Note: the PDK is modified. The flow below ran on ASAP7 with modified .lib files, in which the cells' delays, pin capacitances and power were randomly rescaled. The results are therefore not those of the original ASAP7. The other PDK files (.lef, .gds, wire RC) are unchanged.

`src/rtl/spm_pkg.sv`:
```
// Shared constants, FSM state encoding and sizing helper for the SPM
// sequencing front-end.
package spm_pkg;

  localparam int SPM_W        = 32;
  localparam int SPM_PIPE_LAT = 0;
  localparam int PROD_W       = 2 * SPM_W;

  typedef enum logic [1:0] {
    ST_IDLE  = 2'd0,
    ST_CLR   = 2'd1,
    ST_SHIFT = 2'd2,
    ST_DONE  = 2'd3
  } state_t;

  // Counter must hold 0 .. 2W+lat-1.
  function automatic int spm_cnt_w(input int w, input int lat);
    return (2 * w + lat > 1) ? $clog2(2 * w + lat) : 1;
  endfunction

  localparam int CNT_W = spm_cnt_w(SPM_W, SPM_PIPE_LAT);

endpackage

```
`src/rtl/spm_seq_ctrl_if.sv`:
```
// Operand and product handshakes between the parallel datapath and the
// SPM sequencing front-end.
//
// Both channels are strict valid/ready: a transfer happens on a rising edge
// where valid and ready are both high; a source holds valid and its payload
// stable until that edge, and ready never depends on valid.
interface spm_seq_ctrl_if
  import spm_pkg::*;
#(
  parameter int W = SPM_W
);

  logic           in_valid;
  logic           in_ready;
  logic [W-1:0]   a;
  logic [W-1:0]   b;
  logic           out_valid;
  logic           out_ready;
  logic [2*W-1:0] product;

  modport master (
    output in_valid, a, b, out_ready,
    input  in_ready, out_valid, product
  );

  modport slave (
    input  in_valid, a, b, out_ready,
    output in_ready, out_valid, product
  );

endinterface

```
`src/rtl/SPM.sv`:
```
// Bit-serial signed multiplier core: parallel X, serial Y (LSB first,
// sign-extended), serial product P emerging LSB first, LAT cycles late.
module SPM #(
  parameter int W   = 32,
  parameter int LAT = 0
) (
  input  logic         clk,
  input  logic         rst,
  input  logic [W-1:0] x,
  input  logic         y,
  output logic         p
);

  // One guard bit keeps the running partial sum in range: after the
  // arithmetic shift it stays within a W-bit signed range.
  logic [W:0] r_acc;
  logic [W:0] w_addend;
  logic [W:0] w_sum;

  assign w_addend = y ? {x[W-1], x} : '0;
  assign w_sum    = r_acc + w_addend;

  always_ff @(posedge clk) begin
    if (rst) begin
      r_acc <= '0;
    end else begin
      r_acc <= {w_sum[W], w_sum[W:1]};
    end
  end

  generate
    if (LAT == 0) begin : g_comb_out
      assign p = w_sum[0];
    end else begin : g_pipe_out
      logic [LAT-1:0] r_dly;
      always_ff @(posedge clk) begin
        if (rst) begin
          r_dly <= '0;
        end else begin
          r_dly <= LAT'({r_dly, w_sum[0]});
        end
      end
      assign p = r_dly[LAT-1];
    end
  endgenerate

endmodule

```
`src/rtl/spm_seq_ctrl.sv`:
```
// Sequencer around the SPM core: latches an operand pair, clears the core,
// serializes the multiplier and deserializes the 2W-bit product.
module spm_seq_ctrl
  import spm_pkg::*;
#(
  parameter int W        = SPM_W,
  parameter int PIPE_LAT = SPM_PIPE_LAT
) (
  input  logic           clk,
  input  logic           rst,
  spm_seq_ctrl_if.slave  bus,
  output state_t         o_dbg_state
);

  localparam int PW = 2 * W;
  localparam int CW = spm_cnt_w(W, PIPE_LAT);
  localparam logic [CW-1:0] CNT_LAST = CW'(PW + PIPE_LAT - 1);

  state_t        r_state;
  state_t        w_next_state;
  logic [W-1:0]  r_x;
  logic [W-1:0]  r_y;
  logic [CW-1:0] r_cnt;
  logic [PW-1:0] r_p_shift;
  logic [PW-1:0] r_product;

  logic          w_core_rst;
  logic          w_core_y;
  logic          w_core_p;
  logic          w_collect;
  logic          w_in_ready;
  logic          w_out_valid;
  logic [PW-1:0] w_shift_next;

  // The first PIPE_LAT bits out of the core are pipeline fill, not product.
  generate
    if (PIPE_LAT == 0) begin : g_no_lat
      assign w_collect = 1'b1;
    end else begin : g_lat
      assign w_collect = (r_cnt >= CW'(PIPE_LAT));
    end
  endgenerate

  assign w_shift_next = {w_core_p, r_p_shift[PW-1:1]};

  always_ff @(posedge clk) begin
    if (rst) begin
      r_state <= ST_IDLE;
    end else begin
      r_state <= w_next_state;
    end
  end

  always_comb begin
    w_next_state = r_state;
    w_in_ready   = 1'b0;
    w_out_valid  = 1'b0;
    w_core_y     = 1'b0;
    w_core_rst   = rst;
    unique case (r_state)
      ST_IDLE: begin
        w_in_ready = !rst;
        if (bus.in_valid) w_next_state = ST_CLR;
      end
      ST_CLR: begin
        w_core_rst   = 1'b1;
        w_next_state = ST_SHIFT;
      end
      ST_SHIFT: begin
        w_core_y = r_y[0];
        if (r_cnt == CNT_LAST) w_next_state = ST_DONE;
      end
      ST_DONE: begin
        w_out_valid = !rst;
        if (bus.out_ready) w_next_state = ST_IDLE;
      end
      default: w_next_state = ST_IDLE;
    endcase
  end

  always_ff @(posedge clk) begin
    if (rst) begin
      r_x       <= '0;
      r_y       <= '0;
      r_cnt     <= '0;
      r_p_shift <= '0;
      r_product <= '0;
    end else begin
      unique case (r_state)
        ST_IDLE: begin
          if (bus.in_valid) begin
            r_x <= bus.a;
            r_y <= bus.b;
          end
        end
        ST_CLR: begin
          r_cnt     <= '0;
          r_p_shift <= '0;
        end
        ST_SHIFT: begin
          // Arithmetic shift: after W cycles Y keeps repeating the sign bit.
          r_y   <= {r_y[W-1], r_y[W-1:1]};
          r_cnt <= r_cnt + 1'b1;
          if (w_collect) begin
            r_p_shift <= w_shift_next;
            if (r_cnt == CNT_LAST) r_product <= w_shift_next;
          end
        end
        default: begin
        end
      endcase
    end
  end

  SPM #(
    .W   (W),
    .LAT (PIPE_LAT)
  ) u_core (
    .clk (clk),
    .rst (w_core_rst),
    .x   (r_x),
    .y   (w_core_y),
    .p   (w_core_p)
  );

  assign bus.in_ready  = w_in_ready;
  assign bus.out_valid = w_out_valid;
  assign bus.product   = r_product;
  assign o_dbg_state   = r_state;

endmodule

```
`src/flat_wrapper.sv`:
```
// flat-port wrapper written by rule: the top's interface ports become plain ports
module spm_seq_ctrl_flat import spm_pkg::*;
#(
  parameter int W        = SPM_W,
  parameter int PIPE_LAT = SPM_PIPE_LAT
)
  (clk, rst, o_dbg_state, bus_in_valid, bus_a, bus_b, bus_out_ready, bus_in_ready, bus_out_valid, bus_product);
  spm_seq_ctrl_if #(.W(W)) bus_i ();
  input  logic clk;
  input  logic rst;
  output state_t o_dbg_state;
  input wire logic [$bits(bus_i.in_valid)-1:0] bus_in_valid;
  input wire logic [$bits(bus_i.a)-1:0] bus_a;
  input wire logic [$bits(bus_i.b)-1:0] bus_b;
  input wire logic [$bits(bus_i.out_ready)-1:0] bus_out_ready;
  output wire logic [$bits(bus_i.in_ready)-1:0] bus_in_ready;
  output wire logic [$bits(bus_i.out_valid)-1:0] bus_out_valid;
  output wire logic [$bits(bus_i.product)-1:0] bus_product;
  assign bus_i.in_valid = bus_in_valid;
  assign bus_i.a = bus_a;
  assign bus_i.b = bus_b;
  assign bus_i.out_ready = bus_out_ready;
  assign bus_in_ready = bus_i.in_ready;
  assign bus_out_valid = bus_i.out_valid;
  assign bus_product = bus_i.product;
  spm_seq_ctrl #(.W(W), .PIPE_LAT(PIPE_LAT)) u_core (.clk(clk), .rst(rst), .bus(bus_i), .o_dbg_state(o_dbg_state));
endmodule
```
`config.mk`:
```
export PLATFORM = asap7
export DESIGN_NAME = spm_seq_ctrl_flat
export DESIGN_NICKNAME = d
export VERILOG_FILES = /design/src/rtl/spm_pkg.sv /design/src/rtl/spm_seq_ctrl_if.sv /design/src/rtl/SPM.sv /design/src/rtl/spm_seq_ctrl.sv /design/src/flat_wrapper.sv
export SDC_FILE = /design/constraint.sdc
export NUM_CORES = 1
export LEC_CHECK = 0
export BUFFER_PORTS_ARGS = -buffer_cell BUFx2_ASAP7_75t_R
export CORE_ASPECT_RATIO = 1.1
export CORE_MARGIN = 1
export CORE_UTILIZATION = 40
export CORNER = TC
export CTS_CLUSTER_SIZE = 8
export DETAILED_ROUTE_END_ITERATION = 7
export GPL_TIMING_DRIVEN = 0
export PLACE_DENSITY = 0.6
export SYNTH_ARGS = -nofsm -noshare
export SYNTH_HDL_FRONTEND = slang
export SYNTH_SLANG_ARGS = --single-unit
export TC_NLDM_LIB_FILES = /design/modified/asap7sc7p5t_AO_RVT_TT_nldm_211120.lib /design/modified/asap7sc7p5t_INVBUF_RVT_TT_nldm_220122.lib /design/modified/asap7sc7p5t_OA_RVT_TT_nldm_211120.lib /design/modified/asap7sc7p5t_SIMPLE_RVT_TT_nldm_211120.lib /design/modified/asap7sc7p5t_SEQ_RVT_TT_nldm_220123.lib
```
`constraint.sdc`:
```
# times in ps, capacitances in fF
create_clock -name clk -period 1810 [get_ports clk]
set_input_delay 181 -clock clk [delete_from_list [all_inputs] [get_ports clk]]
set_output_delay 181 -clock clk [all_outputs]
set_load 1 [all_outputs]
```
`asap7_excerpts/config.mk`:
```
# From asap7/config.mk (excerpt)
# A value set with ?= is a default, which the design's own settings replace.
export DONT_USE_CELLS          = *x1p*_ASAP7* *xp*_ASAP7*
export DONT_USE_CELLS          += SDF* ICG*
export IO_PLACER_H             ?= M4
export IO_PLACER_V             ?= M5
export PLACE_DENSITY ?= 0.60
export MIN_ROUTING_LAYER       ?= M2
export MIN_CLK_ROUTING_LAYER   ?= M4
export MAX_ROUTING_LAYER       ?= M7
```
`asap7_excerpts/tech.lef`:
```
# From asap7/lef/asap7_tech_1x_201209.lef (excerpt)
LAYER M1
  TYPE ROUTING ;
  DIRECTION VERTICAL ;
  PITCH 0.036 ;
  WIDTH 0.018 ;
END M1
LAYER M2
  TYPE ROUTING ;
  DIRECTION HORIZONTAL ;
  WIDTH 0.018 ;
  PITCH 0.045 0.036 ;
END M2
LAYER M3
  TYPE ROUTING ;
  DIRECTION VERTICAL ;
  PITCH 0.036 ;
  WIDTH 0.018 ;
END M3
LAYER M4
  TYPE ROUTING ;
  DIRECTION HORIZONTAL ;
  PITCH 0.048 ;
  WIDTH 0.024 ;
END M4
LAYER M5
  TYPE ROUTING ;
  DIRECTION VERTICAL ;
  PITCH 0.048 ;
  WIDTH 0.024 ;
END M5
LAYER M6
  TYPE ROUTING ;
  DIRECTION HORIZONTAL ;
  PITCH 0.064 ;
  WIDTH 0.032 ;
END M6
LAYER M7
  TYPE ROUTING ;
  DIRECTION VERTICAL ;
  PITCH 0.064 ;
  WIDTH 0.032 ;
  TYPE ROUTING ;
  DIRECTION VERTICAL ;
END M7
# From asap7/lef/asap7sc7p5t_28_R_1x_220121a.lef (excerpt)
SITE asap7sc7p5t
  CLASS CORE ;
  SIZE 0.054 BY 0.270 ;
END asap7sc7p5t
```
`asap7_excerpts/setRC.tcl`:
```
# From asap7/setRC.tcl (excerpt)
# kohm/um and fF/um, for estimates until the routed wires are extracted.
set_layer_rc -layer M2 -resistance 4.62311E-02 -capacitance 1.84542E-01
set_layer_rc -layer M3 -resistance 3.63251E-02 -capacitance 1.53955E-01
set_layer_rc -layer M4 -resistance 2.03083E-02 -capacitance 1.89434E-01
set_layer_rc -layer M5 -resistance 1.93005E-02 -capacitance 1.71593E-01
set_layer_rc -layer M6 -resistance 1.18619E-02 -capacitance 1.76146E-01
set_layer_rc -layer M7 -resistance 1.25311E-02 -capacitance 1.47030E-01
set_wire_rc -signal -resistance 3.23151E-02 -capacitance 1.73323E-01
set_wire_rc -clock -resistance 5.13971E-02 -capacitance 1.44549E-01
```
`asap7_excerpts/modified/cells.lib`:
```
/* Modified .lib (not the original ASAP7 values) */
/* An excerpt, not the whole library; the values are the modified ones that the flow read. It holds,
   for a selection of cell families, the type with the most instances after synthesis of the first
   run. Some cells of the worst setup path after synthesis of the first run are included. Delay
   tables are given for some arcs of that path, cut to the rows and columns near its slews and
   loads. Of an arc's conditions, only those that set its delay on the path are kept. Further tables
   are examples, with their first few index points only. All files have the units and conditions of
   the first. Everything else is left out. */
/* /design/modified/asap7sc7p5t_AO_RVT_TT_nldm_211120.lib (modified) */
library (asap7sc7p5t_AO_RVT_TT_nldm_211120) {
  delay_model : table_lookup;
  capacitive_load_unit (1,ff);
  leakage_power_unit : "1pW";
  time_unit : "1ps";
  voltage_unit : "1V";
  nom_voltage : 0.7;
  lu_table_template (delay_template_7x7_x1) {
    variable_1 : input_net_transition;
    variable_2 : total_output_net_capacitance;
  }
  power_lut_template (power_template_7x7_x1) {
    variable_1 : input_transition_time;
    variable_2 : total_output_net_capacitance;
  }
  cell (AO21x1_ASAP7_75t_R) {
    area : 0.08748;
    pin (Y) {
      direction : output;
      function : "(A1 * A2) + (B)";
      timing () {
        related_pin : "A1";
        timing_sense : positive_unate;
        timing_type : combinational;
        cell_fall (delay_template_7x7_x1) {
          index_1 ("10, 20");
          index_2 ("0.72, 1.44, 2.88");
          values ( \
            "24.7671, 28.3259, 34.4904", \
            "28.5799, 32.1249, 38.293" \
          );
        }
      }
    }
    pin (A1) {
      direction : input;
      capacitance : 0.4337;
    }
    pin (A2) {
      direction : input;
      capacitance : 0.444616;
    }
    pin (B) {
      direction : input;
      capacitance : 0.445175;
    }
  }
  cell (AOI211x1_ASAP7_75t_R) {
    area : 0.17496;
    leakage_power () {
      value : 168.954;
    }
    pin (Y) {
      direction : output;
      function : "(!A1 * !B * !C) + (!A2 * !B * !C)";
      internal_power () {
        related_pin : "C";
        when : "(!A1 * !A2 * !B)";
        rise_power (power_template_7x7_x1) {
          index_1 ("5, 10");
          index_2 ("0.72, 1.44, 2.88");
          values ( \
            "0.124336, 0.125968, 0.127394", \
            "0.121295, 0.122869, 0.125248" \
          );
        }
      }
    }
    pin (A1) {
      direction : input;
      capacitance : 0.640655;
    }
    pin (A2) {
      direction : input;
      capacitance : 0.705945;
    }
    pin (B) {
      direction : input;
      capacitance : 0.686924;
    }
    pin (C) {
      direction : input;
      capacitance : 0.752068;
    }
  }
}
/* /design/modified/asap7sc7p5t_INVBUF_RVT_TT_nldm_220122.lib (modified) */
library (asap7sc7p5t_INVBUF_RVT_TT_nldm_211120) {
  lu_table_template (delay_template_7x7_x1) {
    variable_1 : input_net_transition;
    variable_2 : total_output_net_capacitance;
  }
  cell (BUFx2_ASAP7_75t_R) {
    area : 0.0729;
    leakage_power () {
      value : 271.488;
    }
    pin (Y) {
      direction : output;
      function : "A";
    }
    pin (A) {
      direction : input;
      capacitance : 0.42208;
    }
  }
  cell (BUFx6f_ASAP7_75t_R) {
    area : 0.1458;
    pin (Y) {
      direction : output;
      function : "A";
      timing () {
        related_pin : "A";
        timing_sense : positive_unate;
        timing_type : combinational;
        cell_rise (delay_template_7x7_x1) {
          index_1 ("10, 20, 40, 80");
          index_2 ("5.76, 11.52");
          values ( \
            "29.0081, 35.5663", \
            "34.0836, 40.6146", \
            "41.8737, 48.4764", \
            "52.5203, 59.2379" \
          );
        }
      }
    }
    pin (A) {
      direction : input;
      capacitance : 0.950267;
    }
  }
  cell (INVx1_ASAP7_75t_R) {
    area : 0.04374;
    leakage_power () {
      value : 78.273;
    }
    pin (Y) {
      direction : output;
      function : "!A";
    }
    pin (A) {
      direction : input;
      capacitance : 0.582732;
    }
  }
  cell (INVx4_ASAP7_75t_R) {
    area : 0.08748;
    pin (Y) {
      direction : output;
      function : "!A";
      timing () {
        related_pin : "A";
        timing_sense : negative_unate;
        timing_type : combinational;
        cell_fall (delay_template_7x7_x1) {
          index_1 ("20, 40");
          index_2 ("2.88, 5.76");
          values ( \
            "10.3655, 13.9754", \
            "13.5757, 18.6234" \
          );
        }
      }
    }
    pin (A) {
      direction : input;
      capacitance : 2.19626;
    }
  }
}
/* /design/modified/asap7sc7p5t_OA_RVT_TT_nldm_211120.lib (modified) */
library (asap7sc7p5t_OA_RVT_TT_nldm_211120) {
  lu_table_template (delay_template_7x7_x1) {
    variable_1 : input_net_transition;
    variable_2 : total_output_net_capacitance;
  }
  power_lut_template (power_template_7x7_x1) {
    variable_1 : input_transition_time;
    variable_2 : total_output_net_capacitance;
  }
  cell (OA211x2_ASAP7_75t_R) {
    area : 0.11664;
    leakage_power () {
      value : 345.412;
    }
    pin (Y) {
      direction : output;
      function : "(A1 * B * C) + (A2 * B * C)";
      timing () {
        related_pin : "A1";
        timing_sense : positive_unate;
        timing_type : combinational;
        cell_rise (delay_template_7x7_x1) {
          index_1 ("5, 10, 20");
          index_2 ("1.44, 2.88, 5.76");
          values ( \
            "31.5195, 36.5357, 44.9107", \
            "33.2077, 38.2302, 46.5953", \
            "36.916, 41.9203, 50.2607" \
          );
        }
      }
      internal_power () {
        related_pin : "C";
        when : "(!A1 * A2 * B)";
        rise_power (power_template_7x7_x1) {
          index_1 ("5, 10");
          index_2 ("1.44, 2.88, 5.76");
          values ( \
            "0.0985235, 0.10176, 0.105895", \
            "0.0974916, 0.100801, 0.10522" \
          );
        }
      }
    }
    pin (A1) {
      direction : input;
      capacitance : 0.517378;
    }
    pin (A2) {
      direction : input;
      capacitance : 0.547922;
    }
    pin (B) {
      direction : input;
      capacitance : 0.417441;
    }
    pin (C) {
      direction : input;
      capacitance : 0.428721;
    }
  }
}
/* /design/modified/asap7sc7p5t_SIMPLE_RVT_TT_nldm_211120.lib (modified) */
library (asap7sc7p5t_SIMPLE_RVT_TT_nldm_211120) {
  lu_table_template (delay_template_7x7_x1) {
    variable_1 : input_net_transition;
    variable_2 : total_output_net_capacitance;
  }
  cell (AND2x2_ASAP7_75t_R) {
    area : 0.08748;
    leakage_power () {
      value : 338.516;
    }
    pin (Y) {
      direction : output;
      function : "(A * B)";
      timing () {
        related_pin : "B";
        timing_sense : positive_unate;
        timing_type : combinational;
        cell_rise (delay_template_7x7_x1) {
          index_1 ("10, 20");
          index_2 ("1.44, 2.88");
          values ( \
            "25.2504, 29.5769", \
            "28.9081, 33.2027" \
          );
        }
      }
    }
    pin (A) {
      direction : input;
      capacitance : 0.420494;
    }
    pin (B) {
      direction : input;
      capacitance : 0.4579;
    }
  }
  cell (FAx1_ASAP7_75t_R) {
    area : 0.20412;
    pin (CON) {
      direction : output;
      function : "(!A * !B) + (!A * !CI) + (!B * !CI)";
      timing () {
        related_pin : "B";
        timing_sense : negative_unate;
        timing_type : combinational;
        when : "(A * !CI)";
        cell_fall (delay_template_7x7_x1) {
          index_1 ("20, 40, 80, 160");
          index_2 ("1.44, 2.88");
          values ( \
            "36.9173, 49.4644", \
            "46.2672, 59.0521", \
            "60.5231, 77.0343", \
            "78.9913, 101.277" \
          );
        }
      }
    }
    pin (SN) {
      direction : output;
      function : "(A * B * !CI) + (A * !B * CI) + (!A * B * CI) + (!A * !B * !CI)";
    }
    pin (A) {
      direction : input;
      capacitance : 1.73561;
    }
    pin (B) {
      direction : input;
      capacitance : 1.89687;
    }
    pin (CI) {
      direction : input;
      capacitance : 1.41974;
    }
  }
  cell (MAJx2_ASAP7_75t_R) {
    area : 0.13122;
    leakage_power () {
      value : 330.357;
    }
    pin (Y) {
      direction : output;
      function : "(A * B) + (A * C) + (B * C)";
    }
    pin (A) {
      direction : input;
      capacitance : 0.567737;
    }
    pin (B) {
      direction : input;
      capacitance : 1.07132;
    }
    pin (C) {
      direction : input;
      capacitance : 0.91106;
    }
  }
  cell (NAND2x1_ASAP7_75t_R) {
    area : 0.08748;
    leakage_power () {
      value : 164.224;
    }
    pin (Y) {
      direction : output;
      function : "(!A) + (!B)";
      timing () {
        related_pin : "A";
        timing_sense : negative_unate;
        timing_type : combinational;
        cell_rise (delay_template_7x7_x1) {
          index_1 ("5, 10, 20");
          index_2 ("0.72, 1.44");
          values ( \
            "8.61299, 11.0733", \
            "10.0368, 12.5778", \
            "13.0731, 15.5662" \
          );
        }
      }
    }
    pin (A) {
      direction : input;
      capacitance : 0.772343;
    }
    pin (B) {
      direction : input;
      capacitance : 0.772458;
    }
  }
  cell (NOR2x1_ASAP7_75t_R) {
    area : 0.08748;
    leakage_power () {
      value : 118.17;
    }
    pin (Y) {
      direction : output;
      function : "(!A * !B)";
    }
    pin (A) {
      direction : input;
      capacitance : 0.86117;
    }
    pin (B) {
      direction : input;
      capacitance : 0.874775;
    }
  }
  cell (NOR3x1_ASAP7_75t_R) {
    area : 0.16038;
    pin (Y) {
      direction : output;
      function : "(!A * !B * !C)";
      timing () {
        related_pin : "C";
        timing_sense : negative_unate;
        timing_type : combinational;
        cell_rise (delay_template_7x7_x1) {
          index_1 ("10, 20, 40");
          index_2 ("0.72, 1.44, 2.88, 5.76");
          values ( \
            "16.9945, 20.6624, 27.8857, 42.205", \
            "19.9036, 23.6983, 30.9513, 45.3129", \
            "23.7422, 28.0346, 35.973, 50.6545" \
          );
        }
      }
    }
    pin (A) {
      direction : input;
      capacitance : 1.13162;
    }
    pin (B) {
      direction : input;
      capacitance : 1.09926;
    }
    pin (C) {
      direction : input;
      capacitance : 1.06227;
    }
  }
  cell (OR2x2_ASAP7_75t_R) {
    area : 0.08748;
    leakage_power () {
      value : 198.246;
    }
    pin (Y) {
      direction : output;
      function : "(A) + (B)";
      timing () {
        related_pin : "B";
        timing_sense : positive_unate;
        timing_type : combinational;
        cell_fall (delay_template_7x7_x1) {
          index_1 ("40, 80");
          index_2 ("1.44, 2.88");
          values ( \
            "26.9455, 29.7609", \
            "33.7406, 36.6817" \
          );
        }
      }
    }
    pin (A) {
      direction : input;
      capacitance : 0.440844;
    }
    pin (B) {
      direction : input;
      capacitance : 0.453065;
    }
  }
  cell (XNOR2x2_ASAP7_75t_R) {
    area : 0.16038;
    leakage_power () {
      value : 368.998;
    }
    pin (Y) {
      direction : output;
      function : "(A * B) + (!A * !B)";
      timing () {
        related_pin : "B";
        timing_sense : positive_unate;
        timing_type : combinational;
        when : "A";
        cell_rise (delay_template_7x7_x1) {
          index_1 ("10, 20");
          index_2 ("1.44, 2.88");
          values ( \
            "31.0157, 35.918", \
            "35.3159, 40.1915" \
          );
        }
      }
    }
    pin (A) {
      direction : input;
      capacitance : 0.719765;
    }
    pin (B) {
      direction : input;
      capacitance : 0.695858;
    }
  }
}
/* /design/modified/asap7sc7p5t_SEQ_RVT_TT_nldm_220123.lib (modified) */
library (asap7sc7p5t_SEQ_RVT_TT_nldm_220123) {
  lu_table_template (delay_template_7x7) {
    variable_1 : input_net_transition;
    variable_2 : total_output_net_capacitance;
  }
  power_lut_template (passive_power_template_7x1) {
    variable_1 : input_transition_time;
  }
  cell (DFFHQNx1_ASAP7_75t_R) {
    area : 0.2916;
    leakage_power () {
      value : 640.966;
    }
    pin (QN) {
      direction : output;
      function : "IQN";
      timing () {
        related_pin : "CLK";
        timing_sense : non_unate;
        timing_type : rising_edge;
        cell_rise (delay_template_7x7) {
          index_1 ("5, 10");
          index_2 ("0.72, 1.44");
          values ( \
            "52.5119, 57.9695", \
            "54.4447, 59.9085" \
          );
        }
      }
    }
    pin (CLK) {
      direction : input;
      capacitance : 0.356052;
      internal_power () {
        when : "(!D * !QN)";
        fall_power (passive_power_template_7x1) {
          index_1 ("5, 10, 20");
          values ( \
            "0.430378, 0.427804, 0.423379" \
          );
        }
      }
    }
    pin (D) {
      direction : input;
      capacitance : 0.419117;
    }
    ff (IQN,IQNN) {
      clocked_on : "CLK";
      next_state : "!D";
    }
  }
}
```
Results with the modified .lib:
* After elaboration in Yosys (flattened, before gate mapping)
Cells that the tools add are included.
** Word-level totals
- Flip-flop bits (word level) :: 232
- Word-level logic and storage cells :: 40
- Input bits :: 68
** Cells by class
- Mux-type cells :: 13
- Bitwise operators :: 1
- Equality and inequality tests :: 7
- Add/sub/neg operators :: 2
- Reduce and logical (&&, ||, !) cells :: 9
** Operators with widths (count)
- case mux 64 bit (2 select lines) :: 1
- case mux 32 bit (2 select lines) :: 1
- adder 33 bit :: 1
- two-way mux 33 bit :: 1
- two-way mux 32 bit :: 1
- case mux 6 bit (2 select lines) :: 1
- case mux 2 bit (4 select lines) :: 1
- adder 6 x 1 -> 6 bit, second input constant :: 1
- equality test 6 bit, second input constant :: 1
- two-way mux 2 bit :: 3
- AND reduction 2 bit :: 3
- AND reduction 3 bit :: 2
- equality test 2 bit, second input constant :: 2
- two-way mux 1 bit :: 4
- inequality test 2 bit, second input constant :: 2
- nonzero test 2 bit :: 2
- equality test 2 x 1 -> 1 bit, second input constant :: 1
- logical NOT 2 bit :: 1
- inequality test 2 x 1 -> 1 bit, second input constant :: 1
- logical NOT 1 bit :: 1
- NOT 1 bit :: 1

* Logic depth before layout (Yosys ltp)
Gate-level depths: netlist of the first run.
- Depth in word-level cells :: 5
- Gate-level depth with buffers :: 18
- Depth with buffers taken out :: 13

* By module
From an unflattened synthesis of the first run, not the netlist that was laid out.
** Second synthesis, totals
- Cell total of the unflattened synthesis :: 1598
- Area, all modules :: 205.097 um2
** By module, submodules not included
- spm_seq_ctrl :: area an instance 133.217 um2, cells each 985, instances 1
- SPM :: area an instance 71.879 um2, cells each 613, instances 1

* Worst setup path after synthesis of the first run
Ideal clock, no wire load.
- Path kind :: register to register
- From :: register u_core.r_state[0] (netlist: u_core.o_dbg_state[0])
- To :: register u_core.u_core.r_acc[23]
- Arrival :: 662.3 ps
- Setup slack :: 1125.3 ps
- Required time :: 1787.6 ps
- Cell stages (with the launch flop) :: 19
- Period minus slack after synthesis :: 684.7 ps
- Library setup time :: 22.4 ps
- Path buffers :: 5
- Path through :: DFFHQNx1 > BUFx6f > INVx4 > OR3x1 > BUFx6f > BUFx3 > BUFx3 > BUFx3 > NOR3x1 > FAx1 > OR2x2 > MAJx2 > AO21x1 > AOI22x1 > AO211x2 > AO31x2 > AO221x1 > XNOR2x2 > AND2x2
** On the way
- Longest elaborated chain between the ends :: 4
- Elaborated cells between the ends (all ways) :: 6
- Those cells by class :: add/sub (1); eq/ne (2); mux (3)
** RTL lines
- start: declaration :: RTL line spm_seq_ctrl.sv:19 : state_t r_state;
- start signal: assignment :: RTL line spm_seq_ctrl.sv:50 : r_state <= w_next_state;
- equality test 2 bit :: RTL line spm_seq_ctrl.sv:60 : unique case (r_state)
- two-way mux 1 bit :: RTL line spm_seq_ctrl.sv:60
- two-way mux 33 bit :: RTL line SPM.sv:20 : assign w_addend = y ? {x[W-1], x} : '0;
- adder 33 bit :: RTL line SPM.sv:21 : assign w_sum = r_acc + w_addend;
- end signal: assignment :: RTL line SPM.sv:27 : r_acc <= {w_sum[W], w_sum[W:1]};
- end: declaration :: RTL line SPM.sv:16 : logic [W:0] r_acc;
Several ways; a longest one is shown, not always the timed one.
A chain may end at the register's enable or synchronous reset.

* Worst setup path after layout of the first run
Same ends and word-level chain as after synthesis.

* The excerpt's cells in the synthesized netlist of the first run
** Instances and area
- DFFHQNx1 :: count 231, area of all instances 67.360 um2
- OA211x2 :: count 198, area of all instances 23.095 um2
- NAND2x1 :: count 143, area of all instances 12.510 um2
- BUFx2 :: count 117, area of all instances 8.529 um2
- INVx1 :: count 116, area of all instances 5.074 um2
- AOI211x1 :: count 98, area of all instances 17.146 um2
- OR2x2 :: count 96, area of all instances 8.398 um2
- AO21x1 :: count 54, area of all instances 4.724 um2
- XNOR2x2 :: count 49, area of all instances 7.859 um2
- AND2x2 :: count 46, area of all instances 4.024 um2
- MAJx2 :: count 29, area of all instances 3.805 um2
- NOR2x1 :: count 26, area of all instances 2.274 um2
- BUFx6f :: count 4, area of all instances 0.583 um2
- NOR3x1 :: count 3, area of all instances 0.481 um2
- FAx1 :: count 2, area of all instances 0.408 um2
- INVx4 :: count 1, area of all instances 0.087 um2
- types not in the excerpt (27) :: count 224, area of all instances 27.133 um2
- all cells :: count 1437, area of all instances 193.491 um2

* Slew, load and delay along the worst setup path after synthesis of the first run
Ideal clock, no wire load.
** Launch
- Path kind :: register to register
- Clock arrival at the launching flip-flop :: 0.0 ps
** Arcs
- DFFHQNx1 :: timing arc CLK to QN, edges rise to rise, input transition 0.0 ps, fanout 1, load 0.95 fF, arc delay 52.3 ps
- BUFx6f :: timing arc A to Y, edges rise to rise, input transition 22.5 ps, fanout 9, load 6.71 fF, arc delay 36.1 ps
- INVx4 :: timing arc A to Y, edges rise to fall, input transition 22.1 ps, fanout 4, load 2.35 fF, arc delay 10.0 ps
- OR3x1 :: timing arc C to Y, edges fall to fall, input transition 10.2 ps, fanout 2, load 1.37 fF, arc delay 26.2 ps
- BUFx6f :: timing arc A to Y, edges fall to fall, input transition 13.5 ps, fanout 10, load 5.24 fF, arc delay 32.0 ps
- BUFx3 :: timing arc A to Y, edges fall to fall, input transition 16.5 ps, fanout 10, load 6.73 fF, arc delay 42.8 ps
- BUFx3 :: timing arc A to Y, edges fall to fall, input transition 30.2 ps, fanout 10, load 6.61 fF, arc delay 49.7 ps
- BUFx3 :: timing arc A to Y, edges fall to fall, input transition 30.4 ps, fanout 10, load 7.08 fF, arc delay 50.6 ps
- NOR3x1 :: timing arc C to Y, edges fall to rise, input transition 32.0 ps, fanout 2, load 2.37 fF, arc delay 31.2 ps
- FAx1 :: timing arc B to CON, edges rise to fall, input transition 44.5 ps, fanout 4, load 1.88 fF, arc delay 51.9 ps
- OR2x2 :: timing arc B to Y, edges fall to fall, input transition 62.0 ps, fanout 1, load 0.91 fF, arc delay 29.6 ps
- MAJx2 :: timing arc C to Y, edges fall to fall, input transition 9.1 ps, fanout 2, load 1.05 fF, arc delay 40.9 ps
- AO21x1 :: timing arc A1 to Y, edges fall to fall, input transition 17.1 ps, fanout 1, load 0.76 fF, arc delay 27.7 ps
- AOI22x1 :: timing arc B1 to Y, edges fall to rise, input transition 12.0 ps, fanout 5, load 2.89 fF, arc delay 26.9 ps
- AO211x2 :: timing arc A2 to Y, edges rise to rise, input transition 41.3 ps, fanout 3, load 2.38 fF, arc delay 43.8 ps
- AO31x2 :: timing arc A2 to Y, edges rise to rise, input transition 20.5 ps, fanout 2, load 1.10 fF, arc delay 27.8 ps
- AO221x1 :: timing arc B1 to Y, edges rise to rise, input transition 14.1 ps, fanout 1, load 0.70 fF, arc delay 30.0 ps
- XNOR2x2 :: timing arc B to Y, edges rise to rise, input transition 15.8 ps, fanout 1, load 0.46 fF, arc delay 30.2 ps
- AND2x2 :: timing arc B to Y, edges rise to rise, input transition 11.0 ps, fanout 1, load 0.42 fF, arc delay 22.5 ps
** At the end point
- Arrival :: 662.3 ps
- Required time :: 1787.6 ps
- Setup slack :: 1125.3 ps

Results with the modified .lib:
==> results of run 1 <==
layout make-up:
class | instances | area (um2)
Buffer | 130 | 9.90
Sequential cell | 231 | 67.4
Clock buffer | 36 | 10.6
Tap cell | 170 | 4.96
Inverter | 118 | 5.22
Multi-Input combinational cell | 958 | 111
Clock inverter | 2 | 0.539
Timing Repair Buffer | 135 | 9.84
Fill cell | 2401 | 260
kinds of logic after synthesis:
group	Yosys count	synth area share (%)
AND/OR/NAND/NOR	417	19.5
flip-flops	231	34.8
XOR/XNOR	75	6.26
adder cells (fa/ha/maj)	31	2.18
AO/OA/AOI/OAI	435	29.5
buffers and inverters	248	7.81
power breakdown:
group / internal [mW] / switching (mW)
clock network: 0.0884 / 0.0565
logic: 0.0170 / 0.0273
registers: 0.123 / 0.00591
worst paths after layout:
kind	start	end	slack, ps	cells after the start
worst max-delay path	u_core.o_dbg_state[0]$_SDFFE_PP0P_	u_core.u_core.r_acc[23]$_SDFF_PP0_	1032	18
worst max register to register	u_core.o_dbg_state[0]$_SDFFE_PP0P_	u_core.u_core.r_acc[23]$_SDFF_PP0_	1032	18
worst min register to register	u_core.r_y[14]$_SDFFE_PP0P_	u_core.r_y[14]$_SDFFE_PP0P_	63	1
worst min-delay path	u_core.r_y[14]$_SDFFE_PP0P_	u_core.r_y[14]$_SDFFE_PP0P_	63	1
cell usage in the layout, fill, tap and decap left out, types with 3 or more instances in the layout:
cell,count
XNOR2x2,49
OA211x2,198
NOR2x1,26
AOI22x1,3
AOI211x1,98
AND2x2,46
XOR2x2,20
BUFx6f,4
XNOR2x1,6
OR2x2,96
AO31x2,6
OA21x2,20
AO221x1,4
AO21x1,54
AND4x1,8
NOR3x1,3
OAI21x1,13
OAI22x1,3
OA33x2,3
OA31x2,3
AND3x1,18
DFFHQNx1,231
OR3x1,34
NAND2x1,143
OR4x1,36
INVx1,116
MAJx2,29
BUFx2,253
BUFx3,9
AO32x1,7
BUFx8,5
BUFx16f,30
AOI21x1,7
AO22x1,6
AO211x2,6
metal layers:
layer / GRT usage (%) / vias up / part of all wire (%)
M6: 0 / 0 / 0
M4: 2.83 / 135 / 7.5
M7: 0 / - / 0
M3: 17.9 / 587 / 46
M2: 22.5 / 7656 / 43
M1: - / 5372 / -
M5: 2.16 / 0 / 3.2
sequential cells by signal, summed over array words and instances (netlist names):
name                 flops
u_core.bus.product      64
u_core.r_p_shift        63
u_core.o_dbg_state       2
u_core.r_cnt             6
u_core.r_y              32
u_core.u_core.r_acc     32
u_core.r_x              32
stage by stage:
step                instances  setup WS (ps)
finish                   1780           1032
global route             1780           1007
CTS                      1780           1034
detailed placement       1742           1043
global placement         1742           1042
floorplan                1437           1125
==> flow_summary.yaml, run 1 <==
timing:
  final_hold_viol_count: 0
  min_period_ps: 778
  clock_skew_ps: 11.8
  rsz0062_at_grt: "false"
  slew_viol_final: 0
  worst_pin_slew_ps: 100
  slew_headroom_pct: 68.6
  setup_viol: 0
  tns_ps: 0
  min_period_over_period_pct: 43.0
  timing.hold.ws_ps: 63.3
  max_freq_mhz: 1290
floorplan:
  die-height_um: 25.1
  start_util_pct: 40.3
  core_um2: 480
  rows: 85
  die_w_um: 23.0
  io_pins: 136
  dieArea_um2: 576
place:
  port_buffers: 135
  routabilityCongestion: 0.562
  hpwl_mm: 3.27
  place_area_um2: 208
detailed_routing:
  drt_wl_total_mm: 4.51
  ant_nets: 0
  wire_per_inst_um: 2.53
  wl_m4_um: 337
  firstDrtPassIters: 4
  drc_errors: 0
  drt-initial-drc-count: 361
  vias_per_cell: 7.72
  wl_m2_mm: 1.93
  route.m3.wl_mm: 2.10
  vias: 13800
worst_hold_path:
  worstHoldPathType: "register to register"
worst_setup_path:
  critPathRequiredTime_ps: 1935
  crit_chain: "BUFx6f -> INVx4 -> OR3x1 -> BUFx6f -> BUFx3 -> BUFx3 -> BUFx3 -> NOR3x1 -> FAx1 -> OR2x2 -> MAJx2 -> AO21x1 -> AOI22x1 -> AO211x2 -> AO31x2 -> AO221x1 -> XNOR2x2 -> AND2x2"
  crit_path_end_kind: "register"
  crit_top_cell: "BUFx3"
  path_class: "register to register"
  critPathLaunchType: "register"
  cp_num_buf_inv: 6
  critPathTopFamily: "buffers and inverters"
  crit_slowest_cell: "BUFx3"
  max_stage_delay_ps: 62
  crit_arrival_ps: 903
  crit_fanout: 10
clock_network:
  holdBufCountCts: 0
  clkLatencyLatePin_ps: 139
  post-cts-setup-buffer-count: 0
  ctsResizeCount: 0
  cts_tree: "built"
  numClockSinks: 231
  cts_buffers: 34
  clockBufferDepth: 3
  cts-root-buf: "BUFx8"
  htreeDepth: 2
  cts.clk_slew.worst_paths_ps: 15
run:
  drv_cap: 0
synth:
  synth.top_cell.area_share_pct: 34.8
  synth_nets: 1507
  syn_inst: 1437
  syn_avg_cell_area_um2: 0.135
  synth_cell_types: 43
  yosys_warnings: 1
  ys_ff_latch: 231
  async_flop_share_pct: 0
  synth_top_area_cell: "DFFHQNx1"
  synth_area_leaders: "DFFHQNx1 35%, OA211x2 12%, AOI211x1 8.9%"
  synthFlopType: "DFFHQNx1"
  synth.cell_area_um2: 193
  yosysSeqAreaShare_pct: 34.8
  synth.top_cells.by_count: "231 x DFFHQNx1, 198 x OA211x2, 143 x NAND2x1"
  synth.most_common_cell: "DFFHQNx1"
final_layout:
  fin_util_pct: 45.7
  final_area_um2: 219
  nNetsFinal: 1678
  drive_above_1_share_pct: 48.9
  area_growth_pct: 13.4
  n_antenna_cell: 0
global_routing:
  grt_max_degree: 11
  grt_pass1_wl_mm: 6.89
  grt_pass1_vias: 12900
  track_usage_pct: 9.30
  grt-ovfl-total: 0
power:
  ir_drop_v: 0.000539
  power_density_nw_per_um2: 1450
  total_power_mw: 0.318
  leakagePower_nw: 442
run_status:
  status: "finished, final reports clean"
Note: power is estimated with default switching activity, not from simulation.
==> run 2, diff against run 1 <==
Clock period 1810 ps to 770 ps, I/O delays scaled along.
Results with the modified .lib:
==> run 2 against run 1 <==
Compared with the run above:
- critical path type unchanged
- cell count up 3.6%
- total power up 140%
- combinational power up 140%
==> flow_summary.yaml, run 2 (synthesis results as in run 1) <==
run_status:
  status: "finished, final reports clean"
power:
  p_sw_mw: 0.212
  internal_power_mw: 0.539
  ir_drop_v: 0.00123
  seq_power_share_pct: 40.2
  total_power_mw: 0.751
  power.switching_fraction_pct: 28.2
  power_frac_clock_pct: 45.3
  leakagePower_nw: 450
  p_comb_share_pct: 14.5
  power_density_nw_per_um2: 3350
place:
  port_buffers: 135
  pre_cts_ws_ps: 3.21
  hpwl_mm: 3.27
  routabilityCongestion: 0.562
clock_network:
  post-cts-setup-buffer-count: 0
  htreeDepth: 2
  cts_tree: "built"
  cts-root-buf: "BUFx8"
  numClockSinks: 231
  clockBufferDepth: 3
  ctsResizeCount: 0
  cts.clk_slew.worst_paths_ps: 15
  cts_buffers: 34
  clkLatencyLatePin_ps: 139
timing:
  setup_ws_ps: 39.5
  clock_skew_ps: 12.0
  setup_viol: 0
  min_period_ps: 731
  rsz0062_at_grt: "false"
  tns_ps: 0
  slew_viol_final: 0
  timing.hold.ws_ps: 9.23
  max_freq_mhz: 1370
  slew_headroom_pct: 68.1
  worst_pin_slew_ps: 102
  min_period_over_period_pct: 94.9
  final_hold_viol_count: 0
worst_setup_path:
  crit_arrival_ps: 856
  crit_chain: "BUFx6f -> INVx4 -> OR3x1 -> BUFx6f -> BUFx3 -> BUFx3 -> NOR3x1 -> FAx1 -> OR2x2 -> MAJx2 -> AO21x1 -> AOI22x1 -> AO211x2 -> AO31x2 -> AO221x1 -> XNOR2x2 -> AND2x2"
  crit_fanout: 19
  critPathTopFamily: "buffers and inverters"
  critPathLaunchType: "register"
  max_stage_delay_ps: 76
  path_class: "register to register"
  cp_num_buf_inv: 5
  critPathRequiredTime_ps: 896
  crit_path_end_kind: "register"
  crit_slowest_cell: "BUFx3"
floorplan:
  dieArea_um2: 576
  die_w_um: 23.0
  start_util_pct: 40.3
  core_um2: 480
  rows: 85
  die-height_um: 25.1
  io_pins: 136
global_routing:
  grt_pass1_vias: 13200
  grt_pass1_wl_mm: 6.98
  track_usage_pct: 9.38
  grt_max_degree: 11
  grt-ovfl-total: 0
detailed_routing:
  drt-initial-drc-count: 356
  wire_per_inst_um: 2.46
  drt_wl_total_mm: 4.54
  ant_nets: 0
  drc_errors: 0
  firstDrtPassIters: 4
  vias_per_cell: 7.61
  route.m3.wl_mm: 2.12
  vias: 14000
  wl_m4_um: 316
  wl_m2_mm: 1.96
final_layout:
  n_antenna_cell: 0
  layout_commonest_cell: "BUFx2"
  nNetsFinal: 1742
  fin_util_pct: 46.7
  area_growth_pct: 15.8
  largest_reg_flops: 64
  drive_above_1_share_pct: 50.8
  most-common-layout-cells: "318 x BUFx2, 231 x DFFHQNx1, 198 x OA211x2"
worst_hold_path:
  worstHoldPathType: "primary input to register"
run:
  drv_cap: 0
==> run 2: worst min-delay path: cells and delay by family <==
kind,cells,cell delay (ps)
buffers and inverters,1,31
AOI/OAI and AO/OA,2,52
==> run 2: final timing paths <==
| path | start | to | slack [ps] | depth (start not counted) |
|---|---|---|---|---|
| worst min register to register | u_core.r_y[14]$_SDFFE_PP0P_ | u_core.r_y[14]$_SDFFE_PP0P_ | 63 | 1 |
| worst max-delay path | u_core.o_dbg_state[0]$_SDFFE_PP0P_ | u_core.u_core.r_acc[23]$_SDFF_PP0_ | 39 | 17 |
| worst max register to register | u_core.o_dbg_state[0]$_SDFFE_PP0P_ | u_core.u_core.r_acc[23]$_SDFF_PP0_ | 39 | 17 |
| worst min-delay path | bus_in_valid | u_core.r_y[30]$_SDFFE_PP0P_ | 9 | 3 |
==> run 2: routing by layer <==
metal | vias up | global-route usage (%) | share of wire, %
M1 | 5500 | - | -
M2 | 7810 | 22.8 | 43
M3 | 600 | 18.2 | 47
M4 | 125 | 2.58 | 7.0
M5 | 0 | 2.10 | 3.0
M6 | 0 | 0 | 0
M7 | - | 0 | 0
==> run 2: stage by stage <==
stage | cells | cell area [um2]
2_1_floorplan | 1437 | 193
3_3_place_gp | 1742 | 208
3_5_place_dp | 1742 | 208
4_1_cts | 1845 | 224
5_1_grt | 1844 | 224
6_report | 1844 | 224
==> run 2: area by class of cell <==
cell class	instances	area [um2]
Clock buffer	36	10.6
Clock inverter	2	0.539
Sequential cell	231	67.4
Timing Repair Buffer	200	14.6
Fill cell	2403	256
Multi-Input combinational cell	958	111
Tap cell	170	4.96
Buffer	129	9.81
Inverter	118	5.22
==> run 2: power by group through the flow <==
stage                     Clock [mW]  Sequential [mW]  Combinational, mW
final                          0.340            0.302              0.109
after global routing           0.360            0.303              0.116
after CTS                      0.345            0.302              0.109
after detailed placement           0            0.310              0.104
after global placement             0            0.310              0.103
after floorplan                    0            0.308             0.0825
==> run 2: timing repair <==
item | in CTS | in global routing
endpoints found under the setup margin | 1 | 5
gates cloned | 0 | 0
hold buffers | 65 | 0
pin swaps | 1 | 0
endpoints found under the hold margin | 65 | 0
==> run 3, diff against run 2 <==
--- a/config.mk
+++ b/config.mk
@@ -10,3 +10,3 @@
 export CORE_MARGIN = 1
-export CORE_UTILIZATION = 40
+export CORE_UTILIZATION = 60
 export CORNER = TC
@@ -15,3 +15,3 @@
 export GPL_TIMING_DRIVEN = 0
-export PLACE_DENSITY = 0.6
+export PLACE_DENSITY = 0.83
 export SYNTH_ARGS = -nofsm -noshare
--- a/constraint.sdc
+++ b/constraint.sdc
@@ -4,2 +4,2 @@
 set_output_delay 77 -clock clk [all_outputs]
-set_load 1 [all_outputs]
+set_load 2 [all_outputs]
Results with the modified .lib:
==> run 3 against run 2 <==
Compared with the run above:
- non-clock buffer count grew 34
- fmax up 0.35%
- worst hold slack worse by 2.3 ps
- first-iteration DRC count increased by 17%
- sequential share of layout area is 0.49 points higher
- total power is 18% lower
- combinational power hardly changed
- highest routed layer unchanged
==> flow_summary.yaml, run 3 (synthesis results as in run 1) <==
run_status:
  status: "finished, final reports clean"
detailed_routing:
  ant_nets: 0
  drt_wl_total_mm: 4.13
  drt-initial-drc-count: 418
  firstDrtPassIters: 4
  drc_errors: 0
  wire_per_inst_um: 2.24
  vias_per_cell: 7.80
  vias: 14400
timing:
  final_hold_viol_count: 0
  min_period_ps: 728
  rsz0062_at_grt: "false"
  slew_headroom_pct: 69.3
  min_period_over_period_pct: 94.5
  max_freq_mhz: 1370
  worst_pin_slew_ps: 98.2
  slew_viol_final: 0
  clock_skew_ps: 10.8
  timing.hold.ws_ps: 6.88
  setup_ws_ps: 42.1
  tns_ps: 0
  setup_viol: 0
worst_setup_path:
  path_class: "register to register"
  critPathRequiredTime_ps: 900
  crit_start: "u_core.o_dbg_state[0]$_SDFFE_PP0P_"
  crit_slowest_cell: "BUFx3"
  r2r_start: "u_core.o_dbg_state[0]$_SDFFE_PP0P_"
  cp_num_buf_inv: 5
  crit_arrival_ps: 858
  crit_chain: "BUFx6f -> INVx4 -> OR3x1 -> BUFx6f -> BUFx3 -> BUFx3 -> NOR3x1 -> FAx1 -> OR2x2 -> MAJx2 -> AO21x1 -> AOI22x1 -> AO211x2 -> AO31x2 -> AO21x1 -> XOR2x2 -> AND2x2"
  critPathTopFamily: "buffers and inverters"
  crit_path_end_kind: "register"
  max_stage_delay_ps: 78
  critPathLaunchType: "register"
  crit_fanout: 19
final_layout:
  area_growth_pct: 13.9
  drive_above_1_share_pct: 51.8
  fin_cells: 1846
  most-common-layout-cells: "352 x BUFx2, 231 x DFFHQNx1, 198 x OA211x2"
  largest_reg_flops: 64
  n_antenna_cell: 0
  nNetsFinal: 1776
  layout_commonest_cell: "BUFx2"
  fillers: 1602
power:
  ir_drop_v: 0.00107
  total_power_mw: 0.616
  power_density_nw_per_um2: 2790
  leakagePower_nw: 437
clock_network:
  numClockSinks: 231
  cts_tree: "built"
  htreeDepth: 2
  cts.clk_slew.worst_paths_ps: 19
  cts-root-buf: "BUFx4"
  cts_buffers: 34
  clkLatencyLatePin_ps: 151
  clockBufferDepth: 3
place:
  port_buffers: 135
  routabilityCongestion: 0.591
  hpwl_mm: 2.95
  pre_cts_ws_ps: 8.08
  dp.cells: 1710
worst_hold_path:
  worstHoldPathType: "primary input to register"
  worstHoldStart: "bus_out_ready"
floorplan:
  core_um2: 318
  io_pins: 136
  rows: 69
  die-height_um: 20.8
  dieArea_um2: 398
  start_util_pct: 60.9
  die_w_um: 19.1
global_routing:
  grt_pass1_wl_mm: 6.48
  grt_max_degree: 11
  grt_pass1_vias: 13400
  grt-ovfl-total: 0
  track_usage_pct: 12.3
run:
  drv_cap: 0
-- run 3: metrics by stage --
step | util (%) | instance area, um2
CTS | 69.1 | 220
finish | 69.4 | 220
detailed placement | 65.2 | 207
global placement | 65.2 | 207
global route | 69.4 | 220
floorplan | - | 193
-- run 3: area by class of cell --
| class | count | area, um2 | share of cell area [%] |
|---|---|---|---|
| Buffer | 129 | 9.81 | 4.45 |
| Clock inverter | 2 | 0.160 | 0.0727 |
| Inverter | 118 | 5.22 | 2.37 |
| Multi-Input combinational cell | 958 | 111 | 50.4 |
| Sequential cell | 231 | 67.4 | 30.6 |
| Timing Repair Buffer | 234 | 17.1 | 7.74 |
| Clock buffer | 36 | 5.83 | 2.65 |
| Tap cell | 138 | 4.02 | 1.83 |
-- run 3: worst register-to-register path, stage delays in order, from the launching register on --
cell and delay (ps):
DFFHQNx1 59, BUFx6f 41, INVx4 15, OR3x1 17, BUFx6f 34, BUFx3 54, BUFx3 78, NOR3x1 59
FAx1 71, OR2x2 31, MAJx2 36, AO21x1 24, AOI22x1 24, AO211x2 42, AO31x2 30, AO21x1 28
XOR2x2 44, AND2x2 24
-- run 3: what timing repair did --
item | 4_1_cts | 5_1_grt
hold buffers | 88 | 11
endpoints found under the setup margin | 0 | 5
setup buffers | 0 | 0
hold endpoints to repair | 65 | 11
gates resized for setup | 0 | 0
-- run 3: final timing paths --
kind                                                      endpoint  slack [ps]  cells past startpoint
worst max register to register  u_core.u_core.r_acc[27]$_SDFF_PP0_          42                     17
worst min-delay path            u_core.o_dbg_state[1]$_SDFFE_PP0P_           7                      4
worst min register to register         u_core.r_y[14]$_SDFFE_PP0P_          64                      1
worst max-delay path            u_core.u_core.r_acc[27]$_SDFF_PP0_          42                     17
-- run 3: where the power goes --
part	switching, mW	internal [mW]
Sequential	0.0139	0.286
Clock	0.102	0.104
Combinational	0.0657	0.0444
-- run 3: layer usage --
metal | vias to the layer above | routed length (um) | track usage [%]
M2 | 7780 | 1530 | 28.2
M3 | 899 | 2050 | 25.3
M6 | 0 | 0 | 0
M7 | - | 0 | 0
M1 | 5567 | - | -
M5 | 0 | 130 | 2.76
M4 | 148 | 424 | 3.17
